### config.mk
export PLATFORM = ihp-sg13g2
export DESIGN_NAME = multicycle_control_unit_flat
export DESIGN_NICKNAME = d
export VERILOG_FILES = /design/src/rtl/multicycle_control_unit_if.sv /design/src/rtl/multicycle_control_unit.sv /design/src/flat_wrapper.sv
export SDC_FILE = /design/constraint.sdc
export NUM_CORES = 1
export LEC_CHECK = 0
export ABC_CLOCK_PERIOD_IN_PS = 4300
export BUFFER_PORTS_ARGS = -buffer_cell sg13g2_buf_2
export CELL_PAD_IN_SITES_DETAIL_PLACEMENT = 0
export CELL_PAD_IN_SITES_GLOBAL_PLACEMENT = 1
export CORE_MARGIN = 30
export CORE_UTILIZATION = 46
export CTS_CLUSTER_DIAMETER = 150
export CTS_CLUSTER_SIZE = 6
export DETAILED_ROUTE_END_ITERATION = 10
export PLACE_DENSITY_LB_ADDON = 0.05
export SYNTH_ARGS = -nofsm -noshare
export SYNTH_HDL_FRONTEND = slang
export SYNTH_SLANG_ARGS = --single-unit
### constraint.sdc
create_clock -name CLK -period 4.3 [get_ports CLK]
set_clock_uncertainty 0.15 [all_clocks]
set_input_delay 0.86 -clock CLK [delete_from_list [all_inputs] [get_ports CLK]]
set_output_delay 0.86 -clock CLK [all_outputs]
set_load 0.1 [all_outputs]
### src/rtl/multicycle_control_unit_if.sv
// Control-unit <-> datapath/memory bundle for the multi-cycle MIPS core.
//  master : control unit (consumes instr/hits/ALU flags, drives requests,
//           enables, datapath selects, register selects and status)
//  slave  : datapath / memory side
//  instr, i_hit, d_hit, zero_f, overflow_f      datapath -> control
//  i_ren, d_ren, d_wen, ir_en, pc_en, PCSrc,
//  alu_op, ALUSrc, ExtOP, rsel1, rsel2, wsel,
//  wen, W_mux, halt, mem_err, state              control -> datapath
interface multicycle_control_unit_if;
  logic [31:0] instr;
  logic        i_hit, d_hit, zero_f, overflow_f;
  logic        i_ren, d_ren, d_wen, ir_en, pc_en;
  logic [1:0]  PCSrc;
  logic [3:0]  alu_op;
  logic [1:0]  ALUSrc;
  logic        ExtOP;
  logic [4:0]  rsel1, rsel2, wsel;
  logic        wen;
  logic [2:0]  W_mux;
  logic        halt, mem_err;
  logic [2:0]  state;

  modport master (
    input  instr, i_hit, d_hit, zero_f, overflow_f,
    output i_ren, d_ren, d_wen, ir_en, pc_en, PCSrc, alu_op, ALUSrc, ExtOP,
           rsel1, rsel2, wsel, wen, W_mux, halt, mem_err, state
  );
  modport slave (
    output instr, i_hit, d_hit, zero_f, overflow_f,
    input  i_ren, d_ren, d_wen, ir_en, pc_en, PCSrc, alu_op, ALUSrc, ExtOP,
           rsel1, rsel2, wsel, wen, W_mux, halt, mem_err, state
  );
endinterface

### src/rtl/multicycle_control_unit.sv
// Multi-cycle MIPS control FSM: FETCH/DECODE/EXEC/MEM/WB/HALT sequencing,
// datapath select generation, IR capture, imem/dmem request handshakes,
// memory wait timeout (mem_err), optional signed-overflow trap, sticky halt.
//  CLK  : clock, rising edge
//  nRST : synchronous reset, active low
//  bus  : multicycle_control_unit_if.master (see interface header)
// Encodings: PCSrc ADD4=0 JUMP=1 JR=2 BRANCH=3; ALUSrc RDAT2=0 SHAMT=1 EXT=2;
// ExtOP ZEROEXT=0 SIGNEXT=1; W_mux R31=0 LUI=1 DATA=2 ALUOUT=3;
// alu_op SLL=0 SRL=1 ADD=2 SUB=3 AND=4 OR=5 XOR=6 NOR=7 SLT=8 SLTU=9.
module multicycle_control_unit #(
  parameter int          WAIT_MAX    = 16,
  parameter bit          TRAP_ON_OVF = 1'b1,
  parameter logic [31:0] HALT_WORD   = 32'hFFFF_FFFF
) (
  input logic CLK,
  input logic nRST,
  multicycle_control_unit_if.master bus
);
  typedef enum logic [2:0] {FETCH=3'd0, DECODE=3'd1, EXEC=3'd2, MEM=3'd3, WB=3'd4, HALT=3'd5} state_t;
  typedef enum logic [3:0] {K_ALU, K_LUI, K_LW, K_SW, K_J, K_JAL, K_JR, K_BEQ, K_BNE} kind_t;

  localparam logic [1:0] PC_ADD4 = 2'd0, PC_JUMP = 2'd1, PC_JR = 2'd2, PC_BR = 2'd3;
  localparam logic [1:0] SRC_RDAT2 = 2'd0, SRC_SHAMT = 2'd1, SRC_EXT = 2'd2;
  localparam logic       ZEROEXT = 1'b0, SIGNEXT = 1'b1;
  localparam logic [2:0] W_R31 = 3'd0, W_LUI = 3'd1, W_DATA = 3'd2, W_ALU = 3'd3;
  localparam logic [3:0] A_SLL = 4'd0, A_SRL = 4'd1, A_ADD = 4'd2, A_SUB = 4'd3, A_AND = 4'd4,
                         A_OR = 4'd5, A_XOR = 4'd6, A_NOR = 4'd7, A_SLT = 4'd8, A_SLTU = 4'd9;
  localparam int CW = $clog2(WAIT_MAX + 1);

  state_t      st, nxt;
  logic [31:0] ir;
  logic [CW-1:0] wcnt;
  logic        halt_r, err_r;

  logic [5:0]  op, fn;
  kind_t       kind;
  logic        valid, ovf_chk;
  logic [3:0]  alu;
  logic [1:0]  asrc;
  logic        ext;

  logic        i_ren, d_ren, d_wen, ir_en, pc_en, wen, timeout;
  logic [1:0]  pcsrc;

  assign op = ir[31:26];
  assign fn = ir[5:0];

  // Instruction decode, always from the latched IR
  always_comb begin
    valid = 1'b1; kind = K_ALU; alu = A_ADD; asrc = SRC_RDAT2; ext = SIGNEXT; ovf_chk = 1'b0;
    case (op)
      6'h00: case (fn)
        6'h00: begin alu = A_SLL; asrc = SRC_SHAMT; end
        6'h02: begin alu = A_SRL; asrc = SRC_SHAMT; end
        6'h08: kind = K_JR;
        6'h20: begin alu = A_ADD; ovf_chk = 1'b1; end
        6'h21: alu = A_ADD;
        6'h22: begin alu = A_SUB; ovf_chk = 1'b1; end
        6'h23: alu = A_SUB;
        6'h24: alu = A_AND;
        6'h25: alu = A_OR;
        6'h26: alu = A_XOR;
        6'h27: alu = A_NOR;
        6'h2A: alu = A_SLT;
        6'h2B: alu = A_SLTU;
        default: valid = 1'b0;
      endcase
      6'h02: kind = K_J;
      6'h03: kind = K_JAL;
      6'h04: begin kind = K_BEQ; alu = A_SUB; end
      6'h05: begin kind = K_BNE; alu = A_SUB; end
      6'h08: begin asrc = SRC_EXT; ovf_chk = 1'b1; end
      6'h09: asrc = SRC_EXT;
      6'h0A: begin alu = A_SLT;  asrc = SRC_EXT; end
      6'h0B: begin alu = A_SLTU; asrc = SRC_EXT; end
      6'h0C: begin alu = A_AND;  asrc = SRC_EXT; ext = ZEROEXT; end
      6'h0D: begin alu = A_OR;   asrc = SRC_EXT; ext = ZEROEXT; end
      6'h0E: begin alu = A_XOR;  asrc = SRC_EXT; ext = ZEROEXT; end
      6'h0F: begin kind = K_LUI; asrc = SRC_EXT; end
      6'h23: begin kind = K_LW;  asrc = SRC_EXT; end
      6'h2B: begin kind = K_SW;  asrc = SRC_EXT; end
      default: valid = 1'b0;
    endcase
  end

  // Next state and per-state strobes
  always_comb begin
    nxt = st; i_ren = 1'b0; d_ren = 1'b0; d_wen = 1'b0; ir_en = 1'b0; pc_en = 1'b0;
    wen = 1'b0; pcsrc = PC_ADD4; timeout = 1'b0;
    case (st)
      FETCH: begin
        i_ren = 1'b1;
        if (bus.i_hit) begin
          ir_en = 1'b1; pc_en = 1'b1; nxt = DECODE;
        end else if (wcnt == CW'(WAIT_MAX - 1)) begin
          timeout = 1'b1; nxt = HALT;
        end
      end
      DECODE: begin
        if (ir == HALT_WORD) nxt = HALT;
        else if (!valid)     nxt = FETCH;
        else                 nxt = EXEC;
      end
      EXEC: begin
        case (kind)
          K_J:   begin pc_en = 1'b1; pcsrc = PC_JUMP; nxt = FETCH; end
          K_JR:  begin pc_en = 1'b1; pcsrc = PC_JR;   nxt = FETCH; end
          K_JAL: begin pc_en = 1'b1; pcsrc = PC_JUMP; nxt = WB;    end
          K_BEQ: begin pc_en = bus.zero_f;  pcsrc = PC_BR; nxt = FETCH; end
          K_BNE: begin pc_en = !bus.zero_f; pcsrc = PC_BR; nxt = FETCH; end
          K_LW, K_SW: nxt = MEM;
          K_LUI: nxt = WB;
          default: nxt = (TRAP_ON_OVF && ovf_chk && bus.overflow_f) ? HALT : WB;
        endcase
      end
      MEM: begin
        d_ren = (kind == K_LW);
        d_wen = (kind == K_SW);
        if (bus.d_hit) nxt = (kind == K_LW) ? WB : FETCH;
        else if (wcnt == CW'(WAIT_MAX - 1)) begin
          timeout = 1'b1; nxt = HALT;
        end
      end
      WB: begin wen = 1'b1; nxt = FETCH; end
      HALT: nxt = HALT;
      default: nxt = FETCH;
    endcase
  end

  always_ff @(posedge CLK) begin
    if (!nRST) begin
      st <= FETCH; ir <= '0; wcnt <= '0; halt_r <= 1'b0; err_r <= 1'b0;
    end else begin
      st <= nxt;
      if (ir_en) ir <= bus.instr;
      // Counter restarts on every state change, so it only accumulates while
      // FETCH/MEM sit waiting for a hit.
      if (nxt != st) wcnt <= '0;
      else if (st == FETCH || st == MEM) wcnt <= wcnt + CW'(1);
      if (nxt == HALT) halt_r <= 1'b1;
      if (timeout)     err_r  <= 1'b1;
    end
  end

  // Strobes are masked while reset is held so an aborted instruction never commits
  assign bus.i_ren   = nRST & i_ren;
  assign bus.d_ren   = nRST & d_ren;
  assign bus.d_wen   = nRST & d_wen;
  assign bus.ir_en   = nRST & ir_en;
  assign bus.pc_en   = nRST & pc_en;
  assign bus.wen     = nRST & wen;
  assign bus.PCSrc   = pcsrc;
  assign bus.alu_op  = alu;
  assign bus.ALUSrc  = asrc;
  assign bus.ExtOP   = ext;
  assign bus.rsel1   = ir[25:21];
  assign bus.rsel2   = ir[20:16];
  assign bus.wsel    = (kind == K_JAL) ? 5'd31 : (op == 6'h00) ? ir[15:11] : ir[20:16];
  assign bus.W_mux   = (kind == K_JAL) ? W_R31 : (kind == K_LUI) ? W_LUI :
                       (kind == K_LW) ? W_DATA : W_ALU;
  assign bus.halt    = halt_r;
  assign bus.mem_err = err_r;
  assign bus.state   = st;
endmodule
### src/flat_wrapper.sv
// flat-port wrapper written by rule: the top's interface ports become plain ports
module multicycle_control_unit_flat 
#(
  parameter int          WAIT_MAX    = 16,
  parameter bit          TRAP_ON_OVF = 1'b1,
  parameter logic [31:0] HALT_WORD   = 32'hFFFF_FFFF
)
  (CLK, nRST, bus_instr, bus_i_hit, bus_d_hit, bus_zero_f, bus_overflow_f, bus_i_ren, bus_d_ren, bus_d_wen, bus_ir_en, bus_pc_en, bus_PCSrc, bus_alu_op, bus_ALUSrc, bus_ExtOP, bus_rsel1, bus_rsel2, bus_wsel, bus_wen, bus_W_mux, bus_halt, bus_mem_err, bus_state);
  multicycle_control_unit_if bus_i ();
  input logic CLK;
  input logic nRST;
  input wire logic [$bits(bus_i.instr)-1:0] bus_instr;
  input wire logic [$bits(bus_i.i_hit)-1:0] bus_i_hit;
  input wire logic [$bits(bus_i.d_hit)-1:0] bus_d_hit;
  input wire logic [$bits(bus_i.zero_f)-1:0] bus_zero_f;
  input wire logic [$bits(bus_i.overflow_f)-1:0] bus_overflow_f;
  output wire logic [$bits(bus_i.i_ren)-1:0] bus_i_ren;
  output wire logic [$bits(bus_i.d_ren)-1:0] bus_d_ren;
  output wire logic [$bits(bus_i.d_wen)-1:0] bus_d_wen;
  output wire logic [$bits(bus_i.ir_en)-1:0] bus_ir_en;
  output wire logic [$bits(bus_i.pc_en)-1:0] bus_pc_en;
  output wire logic [$bits(bus_i.PCSrc)-1:0] bus_PCSrc;
  output wire logic [$bits(bus_i.alu_op)-1:0] bus_alu_op;
  output wire logic [$bits(bus_i.ALUSrc)-1:0] bus_ALUSrc;
  output wire logic [$bits(bus_i.ExtOP)-1:0] bus_ExtOP;
  output wire logic [$bits(bus_i.rsel1)-1:0] bus_rsel1;
  output wire logic [$bits(bus_i.rsel2)-1:0] bus_rsel2;
  output wire logic [$bits(bus_i.wsel)-1:0] bus_wsel;
  output wire logic [$bits(bus_i.wen)-1:0] bus_wen;
  output wire logic [$bits(bus_i.W_mux)-1:0] bus_W_mux;
  output wire logic [$bits(bus_i.halt)-1:0] bus_halt;
  output wire logic [$bits(bus_i.mem_err)-1:0] bus_mem_err;
  output wire logic [$bits(bus_i.state)-1:0] bus_state;
  assign bus_i.instr = bus_instr;
  assign bus_i.i_hit = bus_i_hit;
  assign bus_i.d_hit = bus_d_hit;
  assign bus_i.zero_f = bus_zero_f;
  assign bus_i.overflow_f = bus_overflow_f;
  assign bus_i_ren = bus_i.i_ren;
  assign bus_d_ren = bus_i.d_ren;
  assign bus_d_wen = bus_i.d_wen;
  assign bus_ir_en = bus_i.ir_en;
  assign bus_pc_en = bus_i.pc_en;
  assign bus_PCSrc = bus_i.PCSrc;
  assign bus_alu_op = bus_i.alu_op;
  assign bus_ALUSrc = bus_i.ALUSrc;
  assign bus_ExtOP = bus_i.ExtOP;
  assign bus_rsel1 = bus_i.rsel1;
  assign bus_rsel2 = bus_i.rsel2;
  assign bus_wsel = bus_i.wsel;
  assign bus_wen = bus_i.wen;
  assign bus_W_mux = bus_i.W_mux;
  assign bus_halt = bus_i.halt;
  assign bus_mem_err = bus_i.mem_err;
  assign bus_state = bus_i.state;
  multicycle_control_unit #(.WAIT_MAX(WAIT_MAX), .TRAP_ON_OVF(TRAP_ON_OVF), .HALT_WORD(HALT_WORD)) u_core (.CLK(CLK), .nRST(nRST), .bus(bus_i));
endmodule
Word-level counts from Yosys, hierarchy flattened
Cells that the tools add are included.

Flip-flop bits (word level): 42. Output and inout port bits: 38. Logic and storage cells: 116.

Add/sub/neg operators: 1. Equality and inequality tests: 43. Multiplexer cells: 39. Bitwise operators: 7. Reduce and logical (&&, ||, !) cells: 21.

Operators by type and width (count): == test 6 bit, second input constant (12); == test 6 x 4 -> 1 bit, second input constant (9); case mux 4 bit (9 select lines) (1); == test 32 bit, second input constant (1); case mux 4 bit (8 select lines) (1); case mux 4 bit (7 select lines) (1); two-way mux 3 bit (8); == test 6 x 2 -> 1 bit, second input constant (3); OR reduction 2 bit (9); == test 4 x 3 -> 1 bit, second input constant (4); two-way mux 1 bit (15); case mux 3 bit (5 select lines) (1); OR reduction 14 bit (1); OR reduction 13 bit (1); == test 6 x 3 -> 1 bit, second input constant (2); logical NOT 6 bit (2); two-way mux 5 bit (2); OR reduction 10 bit (1); == test 3 bit, second input constant (3); case mux 3 bit (3 select lines) (1); == test 4 x 2 -> 1 bit, second input constant (2); case mux 1 bit (2 select lines) (4); AND 1 bit (6); == test 3 x 2 -> 1 bit, second input constant (2); 17 further kinds (19).

Logic depth before layout (Yosys ltp)
Gate-level depths: netlist of the first run.

Depth after elaboration: 10. Mapped depth: 7. Gate-level depth less buffers: 6.

Worst setup path after synthesis of the first run
No wires, ideal clock.

Path type: input-to-output. Start point: in nRST. End point: out bus_d_ren. Arrival time: 2309 ps. Setup slack: 981 ps. Stages on the path: 3. Path buffers: 1. Cells stage by stage: buf_1 > nand2_1 > nor4_1.

Word-level cells in the longest chain between the ends: 1.

RTL lines: start, declared (RTL line flat_wrapper.sv:11) `input logic nRST;`; AND 1 bit (RTL line multicycle_control_unit.sv:147) `assign bus.d_ren = nRST & d_ren;`; end, declared (RTL line flat_wrapper.sv:18) `output wire logic [$bits(bus_i.d_ren)-1:0] bus_d_ren;`.

Every way passes these cells.

Final worst setup path of the first run
Start point: in bus_i_hit. End point: out bus_pc_en.

Word-level cells in the longest chain between the ends: 3.

RTL lines: start, declared (RTL line flat_wrapper.sv:13) `input wire logic [$bits(bus_i.i_hit)-1:0] bus_i_hit;`; two-way mux 1 bit (RTL line multicycle_control_unit.sv:93) `if (bus.i_hit) begin`; case mux 1 bit (2 select lines) (RTL line multicycle_control_unit.sv:90) `case (st)`; AND 1 bit (RTL line multicycle_control_unit.sv:150) `assign bus.pc_en = nRST & pc_en;`; end, declared (RTL line flat_wrapper.sv:21) `output wire logic [$bits(bus_i.pc_en)-1:0] bus_pc_en;`.

Every way passes these cells.

==> flow_metrics.env, run 1 <==
export IMPL_relSlewSlack=0.872
export IMPL_worstSetupPathType="input pin to output port"
export IMPL_final_util=0.561
export IMPL_antenna_found_initial=0
export IMPL_path_clk_slew_ns=0.04
export IMPL_ant_nets=0
export IMPL_dp_hpwl_um=9310
export IMPL_fin_area_sq_um=5930
export IMPL_synthCells=311
export IMPL_placementRows=27
export IMPL_hold_path_depth=2
export IMPL_required_ns=3.29
export IMPL_start_util=0.469
export IMPL_crit_start="bus_i_hit"
export IMPL_r2r_cells=7
export IMPL_fin_crit_sh=0.628
export IMPL_ys_seq_area_frac=0.414
export IMPL_cts_buffer_depth=2
export IMPL_max_freq_ghz=0.371
export IMPL_die_x_um=164
export IMPL_drt_wl_total_um=11100
export IMPL_ios=76
export IMPL_ir_worst_vdd_uv=1570
export IMPL_root_buffer="buf_4"
export IMPL_post_cts_resized=0
export IMPL_setup_worst_path_end_class="output port"
export IMPL_groute_usage_overall=0.0574
export IMPL_postCtsHoldBufs=0
export IMPL_cts_inserted_buffers=9
export IMPL_routed_via_density=5.40
export IMPL_maxSlewViolCount=0
export IMPL_hold_violations=0
export IMPL_drt_iter0_markers=151
export IMPL_cts_setup_buffers=0
export IMPL_place_area_sq_um=5770
export IMPL_drv_fanout=0
export IMPL_power_leakage_uw=0.313
export IMPL_grt_overflow_total=0
export IMPL_hp_class="register to register"
export IMPL_worstMarginPinSlew_ns=0.322
export IMPL_taps=0
export IMPL_cts_tree="done"
export IMPL_setup_ws_ns=1.60
export IMPL_setup_tns_ns=0
export IMPL_place_ws_ns=1.56
export IMPL_grt_pass1_vias=2545
export IMPL_synth_flop_cell="dfrbpq_1"
export IMPL_synth_cell_types=33
export IMPL_yosys_warnings=1
export IMPL_wl_per_cell_um=25.5
export IMPL_gp_congestion=0.509
export IMPL_portBuffers=74
export IMPL_clock_latency_ns=0.24
export IMPL_setup_viol=0
export IMPL_r2r_start="u_core.ir[26]"
export IMPL_cp_max_fo=7
export IMPL_grt_pass1_wl_um=17000
export IMPL_worstSetupStartpointType="input pin"
export IMPL_drv_cap=0
export IMPL_n_antenna_cell=0
export IMPL_vias=2342
export IMPL_cts_max_level=3
export IMPL_dieHeight_um=164
export IMPL_period_minus_slack_ns=2.70
export IMPL_core_sq_um=10600
export IMPL_status="finished, final reports clean"
export IMPL_avgSynthCellArea_sq_um=16.0
export IMPL_drc=0
export IMPL_grt_max_degree=9
export IMPL_num_nets_final=468
export IMPL_firstDrtPassIters=4
export IMPL_power_uw=992
export IMPL_dieArea_sq_um=26900
export IMPL_syn2layout_area_growth_pct=19.4
export IMPL_grt_setup_unrepaired="no"
export IMPL_syn_area_sq_um=4970
export IMPL_drive_gt1_frac=0.203
export IMPL_p_per_area_nw_per_um2=167
export IMPL_min_from="u_core.bus.mem_err"
export IMPL_cts_sinks=42
export IMPL_synth_seq_cells=42
export IMPL_arrival_ns=1.69
worst max-delay path, stage by stage:
cell	delay [ns]
buf_2	0.06
nand3_1	0.24
buf_1	0.21
a21oi_1	0.09
buf_2	0.23
report_power, final:
| part | switching, uW | total, uW | internal, uW |
|---|---|---|---|
| clock network | 93.3 | 175 | 81.1 |
| registers | 16.8 | 576 | 559 |
| logic | 154 | 241 | 86.7 |
synth_stat cells (all sizes together), types with 2 or more instances:
master   n  area, sq um
a21o     3         38.1
nand2b   7         63.5
or2      6         54.4
nor2    21          152
a21oi    9         81.6
o21ai   13          118
buf     30          336
nand4   13          142
dfrbpq  42         2060
nor4     9          120
mux2    38          691
nor3    21          198
inv     10         54.4
xor2     3         43.5
nand2   12         87.1
xnor2    3         43.5
nand3b   4         50.8
and3     2         25.4
and2    39          354
nor2b    8         76.2
a22oi    6         65.1
nand3    8         72.6
cells in the final DEF (no fill, tap or decap), types with 2 or more instances in the layout:
cell type / instances
buf_2: 74
dfrbpq_1: 42
tiehi: 42
and2_1: 39
mux2_1: 37
buf_1: 23
nor2_1: 21
nor3_1: 20
inv_1: 16
nand4_1: 13
o21ai_1: 13
nand2_1: 12
a21oi_1: 9
buf_4: 9
nand3_1: 8
nor4_1: 7
nand2b_1: 7
nor2b_1: 7
or2_1: 6
a22oi_1: 6
nand3b_1: 4
xor2_1: 3
xnor2_1: 3
a21o_1: 3
nor4_2: 2
and3_1: 2
cell families (layout without fill, tap and decap cells):
kind of cell,Yosys count,after routing,synth area share
DFF,42,42,0.414
xor gates and xnor gates,6,6,0.0175
AOI/OAI and AO/OA,32,32,0.0639
other,2,43,0.00292
muxes,38,38,0.139
buffers and inverters,40,122,0.0785
and+or+nand+nor,151,151,0.284
stage by stage:
stage	instances	hold slack [ns]
after global routing	434	0.196
final	434	0.158
after global placement	419	0.153
after floorplan	352	0.149
after CTS	434	0.158
after detailed placement	419	0.146
worst paths after layout:
kind,slack (ns),end
worst max-delay path,1.60,bus_pc_en
worst min-delay path,0.16,u_core.bus.mem_err
worst max register to register,2.60,u_core.wcnt[4]
worst min register to register,0.16,u_core.bus.mem_err
state kept, by name (all words and copies together), names as in the netlist:
register,cells
u_core.bus.mem_err,1
u_core.wcnt,5
u_core.bus.halt,1
u_core.ir,32
u_core.bus.state,3
area by class of cell:
class                   instances  area [sq um]
clock buffers                   9           131
clock inverters                 6          32.7
fillers                       628          4650
inverters                      10          54.4
multi-input cells             227          2510
flip-flops and latches         42          2060
tie cells                      43           312
repair buffers                 97           838
routing by layer:
| layer | share of wire | wire length [um] | vias to the layer above | track usage |
|---|---|---|---|---|
| Metal1 | - | - | 1298 | - |
| Metal2 | 0.56 | 6210 | 1011 | 0.148 |
| Metal3 | 0.42 | 4700 | 31 | 0.0886 |
| Metal4 | 0.013 | 143 | 2 | 0 |
| Metal5 | 0.00027 | 3 | - | 0 |
Note: power is estimated with default switching activity, not from simulation.
==> inputs of run 2 (changes only) <==
- ABC_CLOCK_PERIOD_IN_PS: 4300 -> 2550
- CORE_UTILIZATION: 46 -> 43
- clock period: 4.3 -> 2.55 ns (I/O delays scaled with it)
==> run 2 against run 1 <==
  * Critical path depth is the same
  * Clock power up 71%
  * Via count is 0.81% higher
  * Core utilization is 3.5 points lower
  * Sequential share of layout area decreased by 0.13 points
  * Final cell count up 0.23%
  * Critical path type is now register to output port
==> flow_metrics.env, run 2 (synthesized netlist as in run 1, its figures left out) <==
export IMPL_r2r_start="u_core.bus.state[1]"
export IMPL_n_antenna_cell=0
export IMPL_hold_violations=0
export IMPL_core_sq_um=11300
export IMPL_arrival_ns=1.57
export IMPL_gp_congestion=0.519
export IMPL_p_per_area_nw_per_um2=282
export IMPL_cp_cell_sequence="nor4_2 -> nand3b_1 -> mux2_1 -> or2_1 -> buf_2"
export IMPL_regMostFlops="u_core.ir"
export IMPL_mostFrequentLayoutCell="buf_2"
export IMPL_dp_hpwl_um=9420
export IMPL_grt_busiest_layer="Metal2"
export IMPL_postCtsHoldBufs=0
export IMPL_root_buffer="buf_4"
export IMPL_dieArea_sq_um=28100
export IMPL_hp_class="register to register"
export IMPL_grt_util_metal2=0.135
export IMPL_cts_buffer_depth=2
export IMPL_grt_setup_unrepaired="no"
export IMPL_fillers=689
export IMPL_ant_nets=0
export IMPL_drt_iter0_markers=98
export IMPL_relSlewSlack=0.838
export IMPL_setup_tns_ns=0
export IMPL_placementRows=28
export IMPL_fin_crit_sh=0.874
export IMPL_dieHeight_um=167
export IMPL_ir_worst_vdd_uv=2850
export IMPL_crit_slowest_cell="nand3b_1"
export IMPL_layout_common_cells="buf_2 (74), dfrbpq_1 (42), tiehi (42)"
export IMPL_vias=2361
export IMPL_worstSetupStartpointType="register"
export IMPL_worstMarginPinSlew_ns=0.407
export IMPL_power_leakage_uw=0.358
export IMPL_cp_max_fo=6
export IMPL_drc=0
export IMPL_clock_latency_ns=0.23
export IMPL_taps=0
export IMPL_crit_start="u_core.ir[31]"
export IMPL_setup_worst_path_end_class="output port"
export IMPL_start_util=0.439
export IMPL_path_clk_slew_ns=0.05
export IMPL_maxSlewViolCount=0
export IMPL_drt_wl_total_um=11400
export IMPL_worstSetupPathType="register to output port"
export IMPL_groute_usage_overall=0.0550
export IMPL_die_x_um=167
export IMPL_max_freq_ghz=0.449
export IMPL_dp_cells=420
export IMPL_num_nets_final=469
export IMPL_required_ns=1.89
export IMPL_cts_inserted_buffers=9
export IMPL_grt_max_degree=9
export IMPL_ios=76
export IMPL_largest_register_ffs=32
export IMPL_cts_setup_buffers=0
export IMPL_period_minus_slack_ns=2.23
export IMPL_cts_tree="done"
export IMPL_portBuffers=74
export IMPL_instances_no_fill=435
export IMPL_drv_fanout=0
export IMPL_grt_overflow_total=0
export IMPL_setup_viol=0
export IMPL_drive_gt1_frac=0.207
export IMPL_syn2layout_area_growth_pct=19.8
export IMPL_firstDrtPassIters=4
export IMPL_cts_max_level=3
export IMPL_grt_pass1_vias=2458
export IMPL_slowest_delay_ns=0.35
export IMPL_cts_sinks=42
export IMPL_drv_cap=0
export IMPL_min_from="u_core.bus.mem_err"
export IMPL_routed_via_density=5.43
export IMPL_place_ws_ns=0.531
export IMPL_wl_per_cell_um=26.1
export IMPL_grt_pass1_wl_um=17200
export IMPL_metal3_usage=0.0896
export IMPL_use_metal4=0
export IMPL_post_cts_resized=0
export IMPL_setup_ws_ns=0.322
export IMPL_antenna_found_initial=0
export IMPL_status="finished, final reports clean"
==> run 2: changes by cell type in the layout (fill, tap and decap cells not counted), sizes merged <==
cell	previous run	this run
buf	106	107
==> run 2: worst paths after layout <==
path	endpoint	slack [ns]	cells past startpoint
worst max-delay path	bus_wsel[1]	0.32	5
worst min-delay path	u_core.bus.mem_err	0.14	2
worst min register to register	u_core.bus.mem_err	0.14	2
worst max register to register	u_core.ir[9]	0.58	8
==> run 2: final cells by class <==
| class | count | area, sq um | share of cell area |
|---|---|---|---|
| multi-input combinational | 227 | 2520 | 0.423 |
| clock buffer | 9 | 131 | 0.0219 |
| timing repair buffer | 98 | 846 | 0.142 |
| inverter | 10 | 54.4 | 0.00914 |
| sequential | 42 | 2060 | 0.346 |
| tie | 43 | 312 | 0.0524 |
| clock inverter | 6 | 32.7 | 0.00549 |
==> run 2: power by group <==
part / total (uW) / internal [uW] / switching (uW)
Sequential: 971 / 943 / 28.5
Clock: 300 / 137 / 163
Combinational: 410 / 147 / 263
Total: 1680 / 1230 / 454
==> run 2: metrics by stage <==
step	cell area, sq um	total power (uW)	utilization	hold WS [ns]
2_1_floorplan	5280	1320	-	0.149
3_3_place_gp	5790	1390	0.511	0.130
3_5_place_dp	5790	1400	0.511	0.136
5_1_grt	5950	1760	0.525	0.178
6_report	5950	1680	0.525	0.144
4_1_cts	5950	1700	0.525	0.149
==> run 2: per-layer routing <==
metal	wire, um	up-vias	share of wire
Metal5	0	-	0
Metal4	131	0	0.012
Metal3	5130	26	0.45
Metal2	6100	1034	0.54
Metal1	-	1301	-
==> run 2: critical path: cells and delay by family (launching register included) <==
kind	cells	cell delay (ns)
DFF	1	0.24
buffers and inverters	1	0.19
muxes	1	0.20
and+or+nand+nor	3	0.71
